===== config.mk =====
export PLATFORM = ihp-sg13g2
export DESIGN_NAME = adc_dc_block_flat
export DESIGN_NICKNAME = d
export VERILOG_FILES = /design/src/rtl/sdr_pkg.sv /design/src/rtl/adc_dc_block_if.sv /design/src/rtl/adc_win_stats.sv /design/src/rtl/adc_dc_block.sv /design/src/flat_wrapper.sv
export SDC_FILE = /design/constraint.sdc
export NUM_CORES = 1
export LEC_CHECK = 0
export ABC_AREA = 1
export BUFFER_PORTS_ARGS = -buffer_cell sg13g2_buf_2
export CORE_MARGIN = 20
export CORE_UTILIZATION = 59
export DETAILED_ROUTE_END_ITERATION = 8
export PLACE_DENSITY = 0.84
export SLEW_MARGIN = 20
export SYNTH_ARGS = -nofsm -noshare
export SYNTH_HDL_FRONTEND = slang
export SYNTH_SLANG_ARGS = --single-unit
export TNS_END_PERCENT = 30

===== constraint.sdc =====
create_clock -name adc_clk -period 2.63 [get_ports adc_clk]
set_input_delay 0.3945 -clock adc_clk [delete_from_list [all_inputs] [get_ports adc_clk]]
set_output_delay 0.3945 -clock adc_clk [all_outputs]
set_load 0.05 [all_outputs]

===== src/rtl/sdr_pkg.sv =====
// rtl/sdr_pkg.sv - shared sample widths and sample-format helpers for the SDR receive chain
package sdr_pkg;

  localparam int SAMPLE_W  = 12;
  localparam int OTR_CNT_W = 16;

  typedef logic signed [SAMPLE_W-1:0] sample_t;

  // Offset binary to two's complement is a flip of the MSB.
  function automatic sample_t offset_to_signed(input logic [SAMPLE_W-1:0] v);
    return {~v[SAMPLE_W-1], v[SAMPLE_W-2:0]};
  endfunction

  // Clamp a 13-bit signed value into the 12-bit sample range.
  function automatic sample_t sat12(input logic signed [SAMPLE_W:0] v);
    if (v[SAMPLE_W] != v[SAMPLE_W-1])
      return v[SAMPLE_W] ? sample_t'({1'b1, {(SAMPLE_W-1){1'b0}}})
                         : sample_t'({1'b0, {(SAMPLE_W-1){1'b1}}});
    return v[SAMPLE_W-1:0];
  endfunction

endpackage


===== src/rtl/adc_dc_block_if.sv =====
// rtl/adc_dc_block_if.sv - ADC sample in, conditioned sample and window statistics out
interface adc_dc_block_if;
  import sdr_pkg::*;

  logic [SAMPLE_W-1:0]  adc_data;
  logic                 adc_otr;
  logic                 bypass;
  logic                 dc_freeze;
  sample_t              out_data;
  logic                 out_vld;
  sample_t              dc_est;
  logic [SAMPLE_W-2:0]  peak_val;
  logic [OTR_CNT_W-1:0] otr_cnt;
  logic                 stat_vld;

  modport master (
    output adc_data, adc_otr, bypass, dc_freeze,
    input  out_data, out_vld, dc_est, peak_val, otr_cnt, stat_vld
  );

  modport slave (
    input  adc_data, adc_otr, bypass, dc_freeze,
    output out_data, out_vld, dc_est, peak_val, otr_cnt, stat_vld
  );

endinterface


===== src/rtl/adc_win_stats.sv =====
// rtl/adc_win_stats.sv - windowed peak magnitude and out-of-range count over 2^PEAK_LOG2 samples
module adc_win_stats
  import sdr_pkg::*;
#(
  parameter int PEAK_LOG2 = 12
) (
  input  logic                 adc_clk,
  input  logic                 rst_n,
  input  logic                 vld_i,
  input  sample_t              sample_i,
  input  logic                 otr_i,
  output logic [SAMPLE_W-2:0]  peak_val_o,
  output logic [OTR_CNT_W-1:0] otr_cnt_o,
  output logic                 stat_vld_o
);

  logic [PEAK_LOG2-1:0] cnt_q, cnt_d;
  logic [SAMPLE_W-2:0]  peak_run_q, peak_run_d, peak_val_q, peak_val_d;
  logic [OTR_CNT_W-1:0] otr_run_q, otr_run_d, otr_cnt_q, otr_cnt_d;
  logic                 stat_vld_q, stat_vld_d;
  logic [SAMPLE_W-2:0]  mag, peak_max;
  logic [OTR_CNT_W-1:0] otr_sum;

  always_comb begin
    // -2048 has no positive twin in 12 bits; report it as full scale.
    if (sample_i == sample_t'({1'b1, {(SAMPLE_W-1){1'b0}}}))
      mag = '1;
    else if (sample_i[SAMPLE_W-1])
      mag = (SAMPLE_W-1)'(-sample_i);
    else
      mag = sample_i[SAMPLE_W-2:0];

    peak_max = (mag > peak_run_q) ? mag : peak_run_q;
    otr_sum  = (otr_i && (otr_run_q != '1)) ? otr_run_q + 1'b1 : otr_run_q;

    cnt_d      = cnt_q;
    peak_run_d = peak_run_q;
    otr_run_d  = otr_run_q;
    peak_val_d = peak_val_q;
    otr_cnt_d  = otr_cnt_q;
    stat_vld_d = 1'b0;

    if (vld_i) begin
      cnt_d = cnt_q + 1'b1;
      if (&cnt_q) begin
        peak_val_d = peak_max;
        otr_cnt_d  = otr_sum;
        peak_run_d = '0;
        otr_run_d  = '0;
        stat_vld_d = 1'b1;
      end else begin
        peak_run_d = peak_max;
        otr_run_d  = otr_sum;
      end
    end
  end

  always_ff @(posedge adc_clk or negedge rst_n) begin
    if (!rst_n) begin
      cnt_q      <= '0;
      peak_run_q <= '0;
      otr_run_q  <= '0;
      peak_val_q <= '0;
      otr_cnt_q  <= '0;
      stat_vld_q <= 1'b0;
    end else begin
      cnt_q      <= cnt_d;
      peak_run_q <= peak_run_d;
      otr_run_q  <= otr_run_d;
      peak_val_q <= peak_val_d;
      otr_cnt_q  <= otr_cnt_d;
      stat_vld_q <= stat_vld_d;
    end
  end

  assign peak_val_o = peak_val_q;
  assign otr_cnt_o  = otr_cnt_q;
  assign stat_vld_o = stat_vld_q;

endmodule


===== src/rtl/adc_dc_block.sv =====
// rtl/adc_dc_block.sv - AD9226 offset-binary to signed conversion with leaky-integrator DC removal
module adc_dc_block
  import sdr_pkg::*;
#(
  parameter int DC_SHIFT  = 10,
  parameter int PEAK_LOG2 = 12
) (
  input  logic           adc_clk,
  input  logic           rst_n,
  adc_dc_block_if.slave  bus
);

  localparam int ACC_W = SAMPLE_W + 1 + DC_SHIFT;

  sample_t                x_q;
  logic                   otr_q, vld1_q;
  logic signed [ACC_W-1:0] acc_q, acc_d;
  sample_t                out_data_q, out_data_d, dc_est_q, dc;
  logic                   otr2_q, out_vld_q;
  logic signed [SAMPLE_W:0] e;

  always_comb begin
    dc = sample_t'(acc_q >>> DC_SHIFT);
    e  = {x_q[SAMPLE_W-1], x_q} - {dc[SAMPLE_W-1], dc};

    // The integrator sees the unclamped error so it tracks full-scale steps.
    acc_d = acc_q;
    if (!bus.bypass && !bus.dc_freeze)
      acc_d = acc_q + {{(ACC_W-SAMPLE_W-1){e[SAMPLE_W]}}, e};

    out_data_d = bus.bypass ? x_q : sat12(e);
  end

  always_ff @(posedge adc_clk or negedge rst_n) begin
    if (!rst_n) begin
      x_q        <= '0;
      otr_q      <= 1'b0;
      vld1_q     <= 1'b0;
      acc_q      <= '0;
      out_data_q <= '0;
      dc_est_q   <= '0;
      otr2_q     <= 1'b0;
      out_vld_q  <= 1'b0;
    end else begin
      x_q        <= offset_to_signed(bus.adc_data);
      otr_q      <= bus.adc_otr;
      vld1_q     <= 1'b1;
      acc_q      <= acc_d;
      out_data_q <= out_data_d;
      dc_est_q   <= dc;
      otr2_q     <= otr_q;
      out_vld_q  <= vld1_q;
    end
  end

  assign bus.out_data = out_data_q;
  assign bus.out_vld  = out_vld_q;
  assign bus.dc_est   = dc_est_q;

  adc_win_stats #(
    .PEAK_LOG2 (PEAK_LOG2)
  ) u_stats (
    .adc_clk    (adc_clk),
    .rst_n      (rst_n),
    .vld_i      (out_vld_q),
    .sample_i   (out_data_q),
    .otr_i      (otr2_q),
    .peak_val_o (bus.peak_val),
    .otr_cnt_o  (bus.otr_cnt),
    .stat_vld_o (bus.stat_vld)
  );

endmodule


===== src/flat_wrapper.sv =====
// flat-port wrapper written by rule: the top's interface ports become plain ports
module adc_dc_block_flat import sdr_pkg::*;
#(
  parameter int DC_SHIFT  = 10,
  parameter int PEAK_LOG2 = 12
)
  (adc_clk, rst_n, bus_adc_data, bus_adc_otr, bus_bypass, bus_dc_freeze, bus_out_data, bus_out_vld, bus_dc_est, bus_peak_val, bus_otr_cnt, bus_stat_vld);
  adc_dc_block_if bus_i ();
  input  logic adc_clk;
  input  logic rst_n;
  input wire logic [$bits(bus_i.adc_data)-1:0] bus_adc_data;
  input wire logic [$bits(bus_i.adc_otr)-1:0] bus_adc_otr;
  input wire logic [$bits(bus_i.bypass)-1:0] bus_bypass;
  input wire logic [$bits(bus_i.dc_freeze)-1:0] bus_dc_freeze;
  output wire logic [$bits(bus_i.out_data)-1:0] bus_out_data;
  output wire logic [$bits(bus_i.out_vld)-1:0] bus_out_vld;
  output wire logic [$bits(bus_i.dc_est)-1:0] bus_dc_est;
  output wire logic [$bits(bus_i.peak_val)-1:0] bus_peak_val;
  output wire logic [$bits(bus_i.otr_cnt)-1:0] bus_otr_cnt;
  output wire logic [$bits(bus_i.stat_vld)-1:0] bus_stat_vld;
  assign bus_i.adc_data = bus_adc_data;
  assign bus_i.adc_otr = bus_adc_otr;
  assign bus_i.bypass = bus_bypass;
  assign bus_i.dc_freeze = bus_dc_freeze;
  assign bus_out_data = bus_i.out_data;
  assign bus_out_vld = bus_i.out_vld;
  assign bus_dc_est = bus_i.dc_est;
  assign bus_peak_val = bus_i.peak_val;
  assign bus_otr_cnt = bus_i.otr_cnt;
  assign bus_stat_vld = bus_i.stat_vld;
  adc_dc_block #(.DC_SHIFT(DC_SHIFT), .PEAK_LOG2(PEAK_LOG2)) u_core (.adc_clk(adc_clk), .rst_n(rst_n), .bus(bus_i));
endmodule

## Yosys cells after proc, flatten, opt, wreduce, memory -nomap -nowiden

Cells that the tools add are included.

| storage, ports and cells | value |
|---|---|
| logic and storage cells | 43 |
| bits of input ports | 17 |
| register bits after elaboration | 130 |

| cells by class | value |
|---|---|
| add/subtract/negate cells | 5 |
| reductions and logical operators | 6 |
| bitwise logic cells | 1 |
| equality and inequality tests | 3 |
| mux-type cells | 13 |
| order comparisons | 1 |

Operators with widths:

| cell | number |
|---|---|
| two-way mux 12 bit | 4 |
| two-way mux 11 bit | 4 |
| two-way mux 16 bit | 2 |
| adder 23 bit | 1 |
| adder 16 x 1 -> 16 bit, second input constant | 1 |
| != test 16 bit, second input constant | 1 |
| AND reduction 13 bit | 1 |
| subtractor 12 x 12 -> 13 bit | 1 |
| adder 12 x 1 -> 12 bit, second input constant | 1 |
| == test 12 bit, second input constant | 1 |
| AND reduction 12 bit | 1 |
| greater-than comparator 11 bit | 1 |
| negator 11 bit | 1 |
| two-way mux 1 bit | 3 |
| logical AND 1 bit | 2 |
| logical NOT 1 bit | 2 |
| != test 1 bit | 1 |
| NOT 1 bit | 1 |

## Logic depth before layout (Yosys ltp)

Gate-level depths: netlist of the first run.

| depth | value |
|---|---|
| depth after elaboration | 6 |
| mapped depth | 35 |
| mapped depth without buffers | 35 |

## Hierarchy

A second synthesis of the first run with hierarchy kept.

| second synthesis, totals | value |
|---|---|
| cells, all modules | 831 |
| area, all modules | 12462.6 um^2 |

Modules (own cells, without submodules):

| module | cells each | sequential area each (um^2) | instances | area each (um^2) |
|---|---|---|---|---|
| adc_win_stats | 432 | 3282.2 | 1 | 6430.2 |
| adc_dc_block | 399 | 3037.3 | 1 | 6032.4 |

## Least setup slack after synthesis of the first run

Ideal clock, no wire load.

| path | value |
|---|---|
| path type | register to register |
| start point | reg u_core.out_data_q[2], in the netlist u_core.bus.out_data[2] |
| end point | reg u_core.u_stats.peak_val_q[4], in the netlist u_core.u_stats.peak_val_o[4] |
| stages on the path, launching flop included | 27 |
| slack | 0.294 ns |
| library setup time | 0.126 ns |
| arrival | 2.210 ns |
| path buffers | 1 |
| path through | dfrbpq_1 > inv_1 > nand4_1 > nand2b_1 > nor2_1 > nand2b_1 > nor2_1 > nand2_1 > nor2_2 > nand2_2 > inv_1 > nor2_1 > a22oi_1 > o21ai_1 > a21oi_1 > o21ai_1 > nand2_1 > nand2_1 > a221oi_1 > o21ai_1 > o21ai_1 > nand2_1 > nand2_2 > buf_4 > nand2b_1 > nand2_1 > a21oi_1 |

| on the way | value |
|---|---|
| word-level cells in the longest chain between the ends | 5 |

Ends and longest elaborated chain:

| element | line | text |
|---|---|---|
| start: declaration | adc_dc_block.sv:18 | `sample_t out_data_q, out_data_d, dc_est_q, dc;` |
| start signal: assignment | adc_dc_block.sv:49 | `out_data_q <= out_data_d;` |
| negator 11 bit | adc_win_stats.sv:29 | `mag = (SAMPLE_W-1)'(-sample_i);` |
| two-way mux 11 bit | adc_win_stats.sv:28 | `else if (sample_i[SAMPLE_W-1])` |
| two-way mux 11 bit (*) | adc_win_stats.sv:26 | `if (sample_i == sample_t'({1'b1, {(SAMPLE_W-1){1'b0}}}))` |
| greater-than comparator 11 bit | adc_win_stats.sv:33 | `peak_max = (mag > peak_run_q) ? mag : peak_run_q;` |
| two-way mux 11 bit (*) | adc_win_stats.sv:33 |  |
| end signal: assignment | adc_win_stats.sv:70 | `peak_val_q <= peak_val_d;` |
| end: declaration | adc_win_stats.sv:18 | `logic [SAMPLE_W-2:0] peak_run_q, peak_run_d, peak_val_q, peak_val_d;` |

Every way passes the cells marked *; elsewhere a longest branch is shown, timed or not.
A chain may end at the register's enable or synchronous reset.

## Worst setup path after layout of the first run

| path | value |
|---|---|
| start point | reg u_core.acc_q[11] |
| end point | reg u_core.acc_q[20] |

| on the way | value |
|---|---|
| word-level cells in the longest chain between the ends | 2 |

Ends and longest elaborated chain:

| element | line | text |
|---|---|---|
| start: declaration | adc_dc_block.sv:17 | `logic signed [ACC_W-1:0] acc_q, acc_d;` |
| start signal: assignment | adc_dc_block.sv:39 | `acc_q <= '0;` |
| start signal: assignment | adc_dc_block.sv:48 | `acc_q <= acc_d;` |
| subtractor 12 x 12 -> 13 bit | adc_dc_block.sv:24 | `e = {x_q[SAMPLE_W-1], x_q} - {dc[SAMPLE_W-1], dc};` |
| adder 23 bit (*) | adc_dc_block.sv:29 | `acc_d = acc_q + {{(ACC_W-SAMPLE_W-1){e[SAMPLE_W]}}, e};` |

Marks and branches as above.

==> impl_metrics.ini, run 1 <==
[run_status]
status = finished with violations
violations = fanout limit, setup timing

[clocking]
cts_sinks = 129
clk_pin_slew_worst_paths_ns = 0.03
cts_hold_buf = 0
insertion_delay_ns = 0.36
clockBufferDepth = 3
cts_max_level = 5
cts_tree = done
numCtsBuffers = 49
cts-root-buf = buf_8

[critical_path]
arrival_ns = 2.91
start_kind = register
crit_top_cell = nand2_2
cp.required_ns = 2.87
path_class = reg2reg
slowest_stage = dfrbpq_2
cp_slowest_stage_delay_ns = 0.19
cp-end-kind = register
cp_max_fo = 5

[timing]
finClkSkew_ns = 0.00785
setup_violations = 1
worstMarginPinSlew_ns = 0.373
fin_ws_ns = -0.0363
maxSlewViolCount = 0
fanout_violations = 1
rsz0062_at_grt = true
hold_viol = 0
fin_crit_sh_pct = 101
min_period_ns = 2.67
slew_headroom_pct = 85.1
fmax_mhz = 375

[power]
p_total_mw = 9.57
vdd_drop_max_uv = 14100
p_leak_nw = 441
power_density_mw_per_mm2 = 637

[floorplan]
die-area_mm2 = 0.0337
tapCellCount = 0
start_util_pct = 60.9
core_mm2 = 0.0200
rows = 37
die_w_um = 184
boundaryPins = 70
die_h_um = 184

[route]
vias_per_cell = 5.93
routed_wl_um = 22900
post_drt_wl_per_cell_um = 23.1
dr_total_vias = 5881
drtPass1Iterations = 5
drt_iter0_drc = 410
ant_nets = 0
route.detailed.drc = 0

[place]
dp_hpwl_um = 15900
globalplace.congestion = 0.508
dp_cells = 899
io_buffers = 69

[logic_synthesis]
synth_area_leaders = dfrbpq_1, nand2_1, xnor2_1, nor2_1, inv_1
synth_top_area_share_pct = 51.9
synth.most_common_cell = nand2_1
synth_nets = 816
synthCells = 799
ys_seq_elements = 129
synth.largest_area_cell = dfrbpq_1
yosys_warnings = 1
yosysSeqAreaShare_pct = 51.9
yosys_most_used_dff = dfrbpq_1
synth.avg_cell_area_um2 = 15.2
ys_top_cells_by_count = nand2_1, dfrbpq_1, nor2_1
synth_area_mm2 = 0.0122
yosysUniqueCellTypes = 32

[global_routing]
grt-ovfl-total = 0
antenna_found_initial = 0
grt_pass1_vias = 5636
grt_max_degree = 17
grt_pass1_wl_um = 35000
grt_use_total_pct = 8.75

[final_layout]
fin_util_pct = 75.1
final_cells = 991
syn2layout_area_growth_pct = 23.4
drive_above_1_share_pct = 21.6
nets = 1009
antenna_cells = 0

[job]
cap_violations = 0

[hold_path]
min_path_type = in2reg
==> sequential cells by signal (all words and copies together), names as in the netlist <==
name / cells
u_core.bus.dc_est: 12
u_core.u_stats.otr_cnt_o: 16
u_core.bus.out_vld: 1
u_core.acc_q: 22
u_core.u_stats.stat_vld_o: 1
u_core.bus.out_data: 12
u_core.x_q: 12
u_core.vld1_q: 1
u_core.u_stats.peak_val_o: 11
u_core.u_stats.peak_run_q: 11
u_core.otr_q: 1
u_core.otr2_q: 1
u_core.u_stats.otr_run_q: 16
u_core.u_stats.cnt_q: 12
==> power by group <==
group	internal [mW]	switching (mW)
Sequential	3.33	0.255
Clock	1.80	0.714
Combinational	1.37	2.10
==> critical path, delay by kind of cell, from the launching register on <==
kind	cells	cell delay (ns)
simple gates	28	1.96
flops	1	0.19
buf+inv	2	0.15
compound gates	1	0.13
xor+xnor	1	0.11
==> layout make-up <==
cell class	count	area [um^2]
fill	788	4980
timing repair buffer	165	1370
clock inverter	1	5.44
inverter	98	570
tie	1	7.26
clock buffer	49	1500
multi-input combinational	548	5240
sequential	129	6340
==> repair_timing <==
action	in CTS	in global routing
gates resized for setup	3	60
endpoints found under the hold margin	0	0
setup endpoints to repair	16	28
setup buffers	4	38
pin swaps	1	26
==> layout by cell type, fill, tap and decap left out, drive strengths merged, types with 9 or more instances in the layout <==
cell type	instances
buf	214
nor2	103
inv	99
o21ai	50
nor3	9
nand2b	21
nand2	167
dfrbpq	129
xnor2	60
a22oi	18
nor2b	10
nand3	24
a21oi	56
==> metrics by stage <==
step           TNS (ns)  hold slack (ns)  setup WS (ns)  cell area (um^2)
3_5_place_dp     -0.459            0.186        -0.0576             13000
2_1_floorplan         0            0.184          0.294             12200
6_report        -0.0363            0.122        -0.0363             15000
4_1_cts               0           0.0968        0.00683             14500
3_3_place_gp          0            0.185         0.0139             13000
5_1_grt           -3.10           0.0854         -0.191             15000
==> final timing paths <==
kind,from,to,slack [ns],cells past startpoint
worst max register to register,u_core.acc_q[11],u_core.acc_q[20],-0.04,32
worst min-delay path,bus_adc_data[4],u_core.x_q[4],0.12,1
worst max-delay path,u_core.acc_q[11],u_core.acc_q[20],-0.04,32
worst min register to register,u_core.vld1_q,u_core.bus.out_vld,0.19,0
min in group asynchronous,rst_n,u_core.acc_q[12],0.27,1
max in group asynchronous,rst_n,u_core.u_stats.otr_cnt_o[6],1.57,4
==> layer usage <==
| metal | global-route usage (%) | vias to the layer above | wire [um] |
|---|---|---|---|
| Metal4 | 0.0938 | 0 | 937 |
| Metal1 | - | 3025 | - |
| Metal3 | 13.4 | 182 | 9490 |
| Metal2 | 22.6 | 2674 | 12400 |
| Metal5 | 0 | - | 0 |
==> kinds of logic after synthesis <==
| logic type | synth area share (%) |
|---|---|
| buffers and inverters | 6.16 |
| XOR/XNOR | 8.11 |
| multiplexers | 0.894 |
| other | 0.0596 |
| AO/OA/AOI/OAI | 9.71 |
| AND/OR/NAND/NOR | 23.2 |
| flip-flops | 51.9 |
No activity file was read; power rests on OpenSTA's default activity.
==> inputs of run 2 (changes only) <==
--- a/config.mk
+++ b/config.mk
@@ -8,9 +8,9 @@
 export ABC_AREA = 1
 export BUFFER_PORTS_ARGS = -buffer_cell sg13g2_buf_2
 export CORE_MARGIN = 20
-export CORE_UTILIZATION = 59
+export CORE_UTILIZATION = 53
 export DETAILED_ROUTE_END_ITERATION = 8
-export PLACE_DENSITY = 0.84
+export PLACE_DENSITY = 0.8
 export SLEW_MARGIN = 20
 export SYNTH_ARGS = -nofsm -noshare
 export SYNTH_HDL_FRONTEND = slang
==> constraint.sdc (replaced) <==
create_clock -name adc_clk -period 2.2 [get_ports adc_clk]
set_input_delay 0.33 -clock adc_clk [delete_from_list [all_inputs] [get_ports adc_clk]]
set_output_delay 0.33 -clock adc_clk [all_outputs]
set_load 0.05 [all_outputs]
==> impl_metrics.ini, run 2 (same netlist as run 1, synthesis figures left out) <==
[clocking]
numCtsBuffers = 49
cts_sinks = 129
cts_max_level = 5
clk_pin_slew_worst_paths_ns = 0.03
insertion_delay_ns = 0.37
clockBufferDepth = 3
cts-root-buf = buf_8
cts_tree = done

[place]
dp_cells = 1021
globalplace.congestion = 0.499
io_buffers = 69
dp_hpwl_um = 17000
dp_slack_ns = -0.281

[route]
drtPass1Iterations = 5
drt_iter0_drc = 326
dr_total_vias = 6566
vias_per_cell = 5.68
route.detailed.drc = 0
metal4_length_um = 1780
wl_metal3_um = 9980
ant_nets = 0
post_drt_wl_per_cell_um = 22.5
routed_wl_um = 26000
wl_metal2_um = 14200

[final_layout]
nets = 1171
final_common_cell = buf_1
fill_cells = 904
largest_register_ffs = 22
drive_above_1_share_pct = 22.0
antenna_cells = 0
final_cell_mix = buf_1, dfrbpq_1, nand2_1
final_cells = 1157
syn2layout_area_growth_pct = 35.2
top_register = u_core.acc_q
fin_util_pct = 73.9

[timing]
worstMarginPinSlew_ns = 0.325
maxSlewViolCount = 0
slew_headroom_pct = 87.1
hold_viol = 0
fmax_mhz = 387
fin_crit_sh_pct = 118
fanout_violations = 1
setup_violations = 42
min_period_ns = 2.59
rsz0062_at_grt = true
fin_ws_ns = -0.387
holdWs_ns = 0.0564
finClkSkew_ns = 0.0162
fin_tns_setup_ns = -11.66

[run_status]
violations = fanout limit, setup timing
status = finished with violations

[floorplan]
die_h_um = 192
core_mm2 = 0.0223
die-area_mm2 = 0.0367
tapCellCount = 0
die_w_um = 192
rows = 39
boundaryPins = 70
start_util_pct = 54.6

[critical_path]
cp_slowest_stage_delay_ns = 0.20
start_kind = register
path_class = reg2reg
critPathCapture = u_core.bus.out_data[6]
r2r-start = u_core.acc_q[11]
r2r_end = u_core.bus.out_data[6]
worstSetupStartpoint = u_core.acc_q[11]
slowest_stage = dfrbpq_2
regToRegSetupSlack_ns = -0.39
cp.required_ns = 2.42
arrival_ns = 2.80
worst-r2r-cell-count = 31
cp-end-kind = register
cp_max_fo = 6

[global_routing]
grt_pass1_vias = 6259
grt_use_total_pct = 9.31
grt_max_degree = 17
grt-ovfl-total = 0
antenna_found_initial = 0
grt_pass1_wl_um = 39500

[hold_path]
min_path_type = in2reg

[power]
p_leak_nw = 511
vdd_drop_max_uv = 14900
power_density_mw_per_mm2 = 773

[job]
cap_violations = 0
==> run 2: cell count changes in the layout (fill, tap and decap cells not counted), moves of 2 or more <==
cell	delta
a21oi_1	-6
a21oi_2	+6
buf_1	+139
buf_2	+16
buf_4	+2
buf_8	+5
dlygate4sd3_1	+4
inv_4	-2
nand2_1	-11
nand2_2	+11
==> run 2: layout make-up <==
class                           instances  area (um^2)  share of cell area (%)
Clock buffer                           53         1530                    9.31
Clock inverter                          1         5.44                  0.0331
Inverter                               98          561                    3.41
Multi-Input combinational cell        548         5320                    32.3
Sequential cell                       129         6330                    38.5
Tie cell                                1         7.26                  0.0441
Timing Repair Buffer                  327         2710                    16.4
==> run 2: worst min-delay path by stage <==
stage | from | to | slack (ns) | cells past startpoint
final | bus_adc_data[7] | u_core.x_q[7] | 0.06 | 1
after global routing | bus_adc_data[9] | u_core.x_q[9] | 0.05 | 1
after CTS | bus_adc_data[3] | u_core.x_q[3] | 0.01 | 1
after detailed placement | u_core.vld1_q | u_core.bus.out_vld | 0.19 | 0
after global placement | u_core.vld1_q | u_core.bus.out_vld | 0.19 | 0
after floorplan | u_core.vld1_q | u_core.bus.out_vld | 0.18 | 0
==> run 2: worst max-delay path, delay by kind of cell (launching register included) <==
kind / cells / cell delay, ns
buf+inv: 15 / 1.13
simple gates: 14 / 0.89
compound gates: 2 / 0.21
flops: 1 / 0.20
==> run 2: metrics by stage <==
| stage | cell area (um^2) | total power [mW] |
|---|---|---|
| after floorplan | 12200 | 7.13 |
| after global placement | 13900 | 8.35 |
| after detailed placement | 13900 | 8.50 |
| after CTS | 16100 | 12.1 |
| after global routing | 16500 | 13.4 |
| final | 16500 | 12.7 |
==> run 2: repair_timing <==
action                                  in CTS  in global routing
resized for setup                           43                 46
gates cloned                                 0                  0
pin swaps                                   30                 23
setup buffers                               64                 19
hold endpoints to repair                     0                  4
endpoints found under the setup margin      30                 49
hold buffers                                 0                  4
==> run 2: routing by layer <==
metal | GRT usage (%) | vias to the layer above | part of all wire (%)
Metal5 | 0 | - | 0.069
Metal1 | - | 3355 | -
Metal3 | 13.1 | 274 | 38
Metal2 | 25.3 | 2935 | 55
Metal4 | 0.344 | 2 | 6.9
==> run 2: power breakdown <==
group	switching (mW)	internal, mW
clock network	0.901	2.17
logic	2.99	2.40
registers	0.289	3.98
==> inputs of run 3 (changes only) <==
==> constraint.sdc (replaced) <==
create_clock -name adc_clk -period 2.2 [get_ports adc_clk]
set_input_delay 0.33 -clock adc_clk [delete_from_list [all_inputs] [get_ports adc_clk]]
set_output_delay 0.33 -clock adc_clk [all_outputs]
set_load 0.02 [all_outputs]
==> impl_metrics.ini, run 3 (same netlist as run 1, synthesis figures left out) <==
[timing]
finClkSkew_ns = 0.0140
fanout_violations = 1
worstMarginPinSlew_ns = 0.411
setup_violations = 34
holdWs_ns = 0.0497
slew_headroom_pct = 83.6
fin_ws_ns = -0.604
fmax_mhz = 357
hold_viol = 0
rsz0062_at_grt = true
min_period_ns = 2.80
maxSlewViolCount = 0
fin_crit_sh_pct = 127

[critical_path]
cp-end-kind = primary output
path_class = reg2out
cp.required_ns = 1.87
cp_max_fo = 2
worst-r2r-cell-count = 32
arrival_ns = 2.47
regToRegSetupSlack_ns = -0.55
start_kind = register

[clocking]
insertion_delay_ns = 0.37
cts_sinks = 129
clk_pin_slew_worst_paths_ns = 0.03
numCtsBuffers = 49
cts-root-buf = buf_8
cts_max_level = 5
cts_tree = done
clockBufferDepth = 3

[place]
globalplace.congestion = 0.497
dp_hpwl_um = 16800
dpl_cell_area_mm2 = 0.0139
dp_slack_ns = -0.327
io_buffers = 69

[power]
vdd_drop_max_uv = 13200
p_leak_nw = 488
p_total_mw = 13.0
power_density_mw_per_mm2 = 767

[route]
dr_total_vias = 7269
ant_nets = 0
drtPass1Iterations = 5
vias_per_cell = 5.98
drt_iter0_drc = 569
post_drt_wl_per_cell_um = 25.1
route.detailed.drc = 0
routed_wl_um = 30500

[final_layout]
final_common_cell = buf_1
stdcell_area_mm2 = 0.0170
drive_above_1_share_pct = 21.5
multi_input_area_mm2 = 0.00532
antenna_cells = 0
largest_register_ffs = 22
fin_util_pct = 76.1
final_cell_mix = buf_1, dfrbpq_1, nand2_1
nets = 1230
fill_cells = 865
top_register = u_core.acc_q
seq_area_mm2 = 0.00633
syn2layout_area_growth_pct = 39.4

[global_routing]
antenna_found_initial = 0
grt_max_degree = 17
grt-ovfl-total = 0
grt_pass1_vias = 6521
grt_pass1_wl_um = 43800
grt_use_total_pct = 10.4

[floorplan]
die-area_mm2 = 0.0367
rows = 39
die_w_um = 192
boundaryPins = 70
die_h_um = 192
tapCellCount = 0
core_mm2 = 0.0223
start_util_pct = 54.6

[run_status]
violations = fanout limit, setup timing
status = finished with violations

[hold_path]
hold_depth = 1
min_path_type = in2reg

[job]
cap_violations = 0
## run 3: cell count changes in the layout (fill, tap and decap cells not counted), sizes merged
cell / delta
dlygate4sd3: +1
buf: +57
## run 3: metrics by stage
stage	std cells	TNS, ns
5_1_grt	1215	-22.89
3_5_place_dp	1019	-6.51
6_report	1215	-14.59
3_3_place_gp	1019	-4.12
4_1_cts	1186	-4.93
2_1_floorplan	799	-0.0853
## run 3: final cells by class
type	instances	area share, %
timing repair buffer	386	18.9
clock buffer	52	8.99
inverter	98	3.33
sequential	129	37.3
tie	1	0.0428
multi-input combinational	548	31.4
clock inverter	1	0.0321
## run 3: worst paths after layout
path	endpoint	startpoint
min in group asynchronous	u_core.u_stats.cnt_q[10]	rst_n
max in group asynchronous	u_core.u_stats.otr_cnt_o[2]	rst_n
worst min-delay path	u_core.x_q[10]	bus_adc_data[10]
worst min register to register	u_core.otr2_q	u_core.otr_q
worst max register to register	u_core.acc_q[20]	u_core.acc_q[11]
worst max-delay path	bus_out_data[3]	u_core.bus.out_data[3]
## run 3: per-layer routing
layer	wire length, um	GRT usage [%]	vias to the layer above	part of all wire [%]
Metal5	75	0	-	0.25
Metal3	11000	13.9	463	36
Metal2	16000	28.6	3326	52
Metal1	-	-	3469	-
Metal4	3460	0.811	11	11
## run 3: worst max-delay path, stage by stage (launching register included)
cell      delay, ns
dfrbpq_1       0.19
buf_1          0.08
buf_1          0.07
buf_1          0.06
buf_1          0.06
buf_1          0.07
buf_1          0.08
buf_1          0.08
buf_1          0.08
buf_1          0.07
buf_1          0.07
buf_1          0.07
buf_1          0.06
buf_1          0.07
buf_1          0.07
buf_1          0.06
buf_1          0.06
buf_1          0.06
buf_1          0.07
buf_1          0.08
buf_1          0.08
buf_1          0.08
buf_1          0.09
buf_1          0.08
buf_1          0.07
buf_1          0.08
buf_2          0.10
## run 3: power by group
group	internal, mW	total [mW]	switching [mW]
sequential	3.98	4.29	0.313
combinational	2.57	5.65	3.08
clock	2.17	3.07	0.898
total	8.72	13.0	4.29
## run 3: repair_timing
action / in CTS / in global routing
endpoints found under the setup margin: 31 / 43
endpoints found under the hold margin: 0 / 5
gates resized for setup: 47 / 54
hold buffers: 0 / 5
pin swaps: 19 / 41
setup buffers: 115 / 52
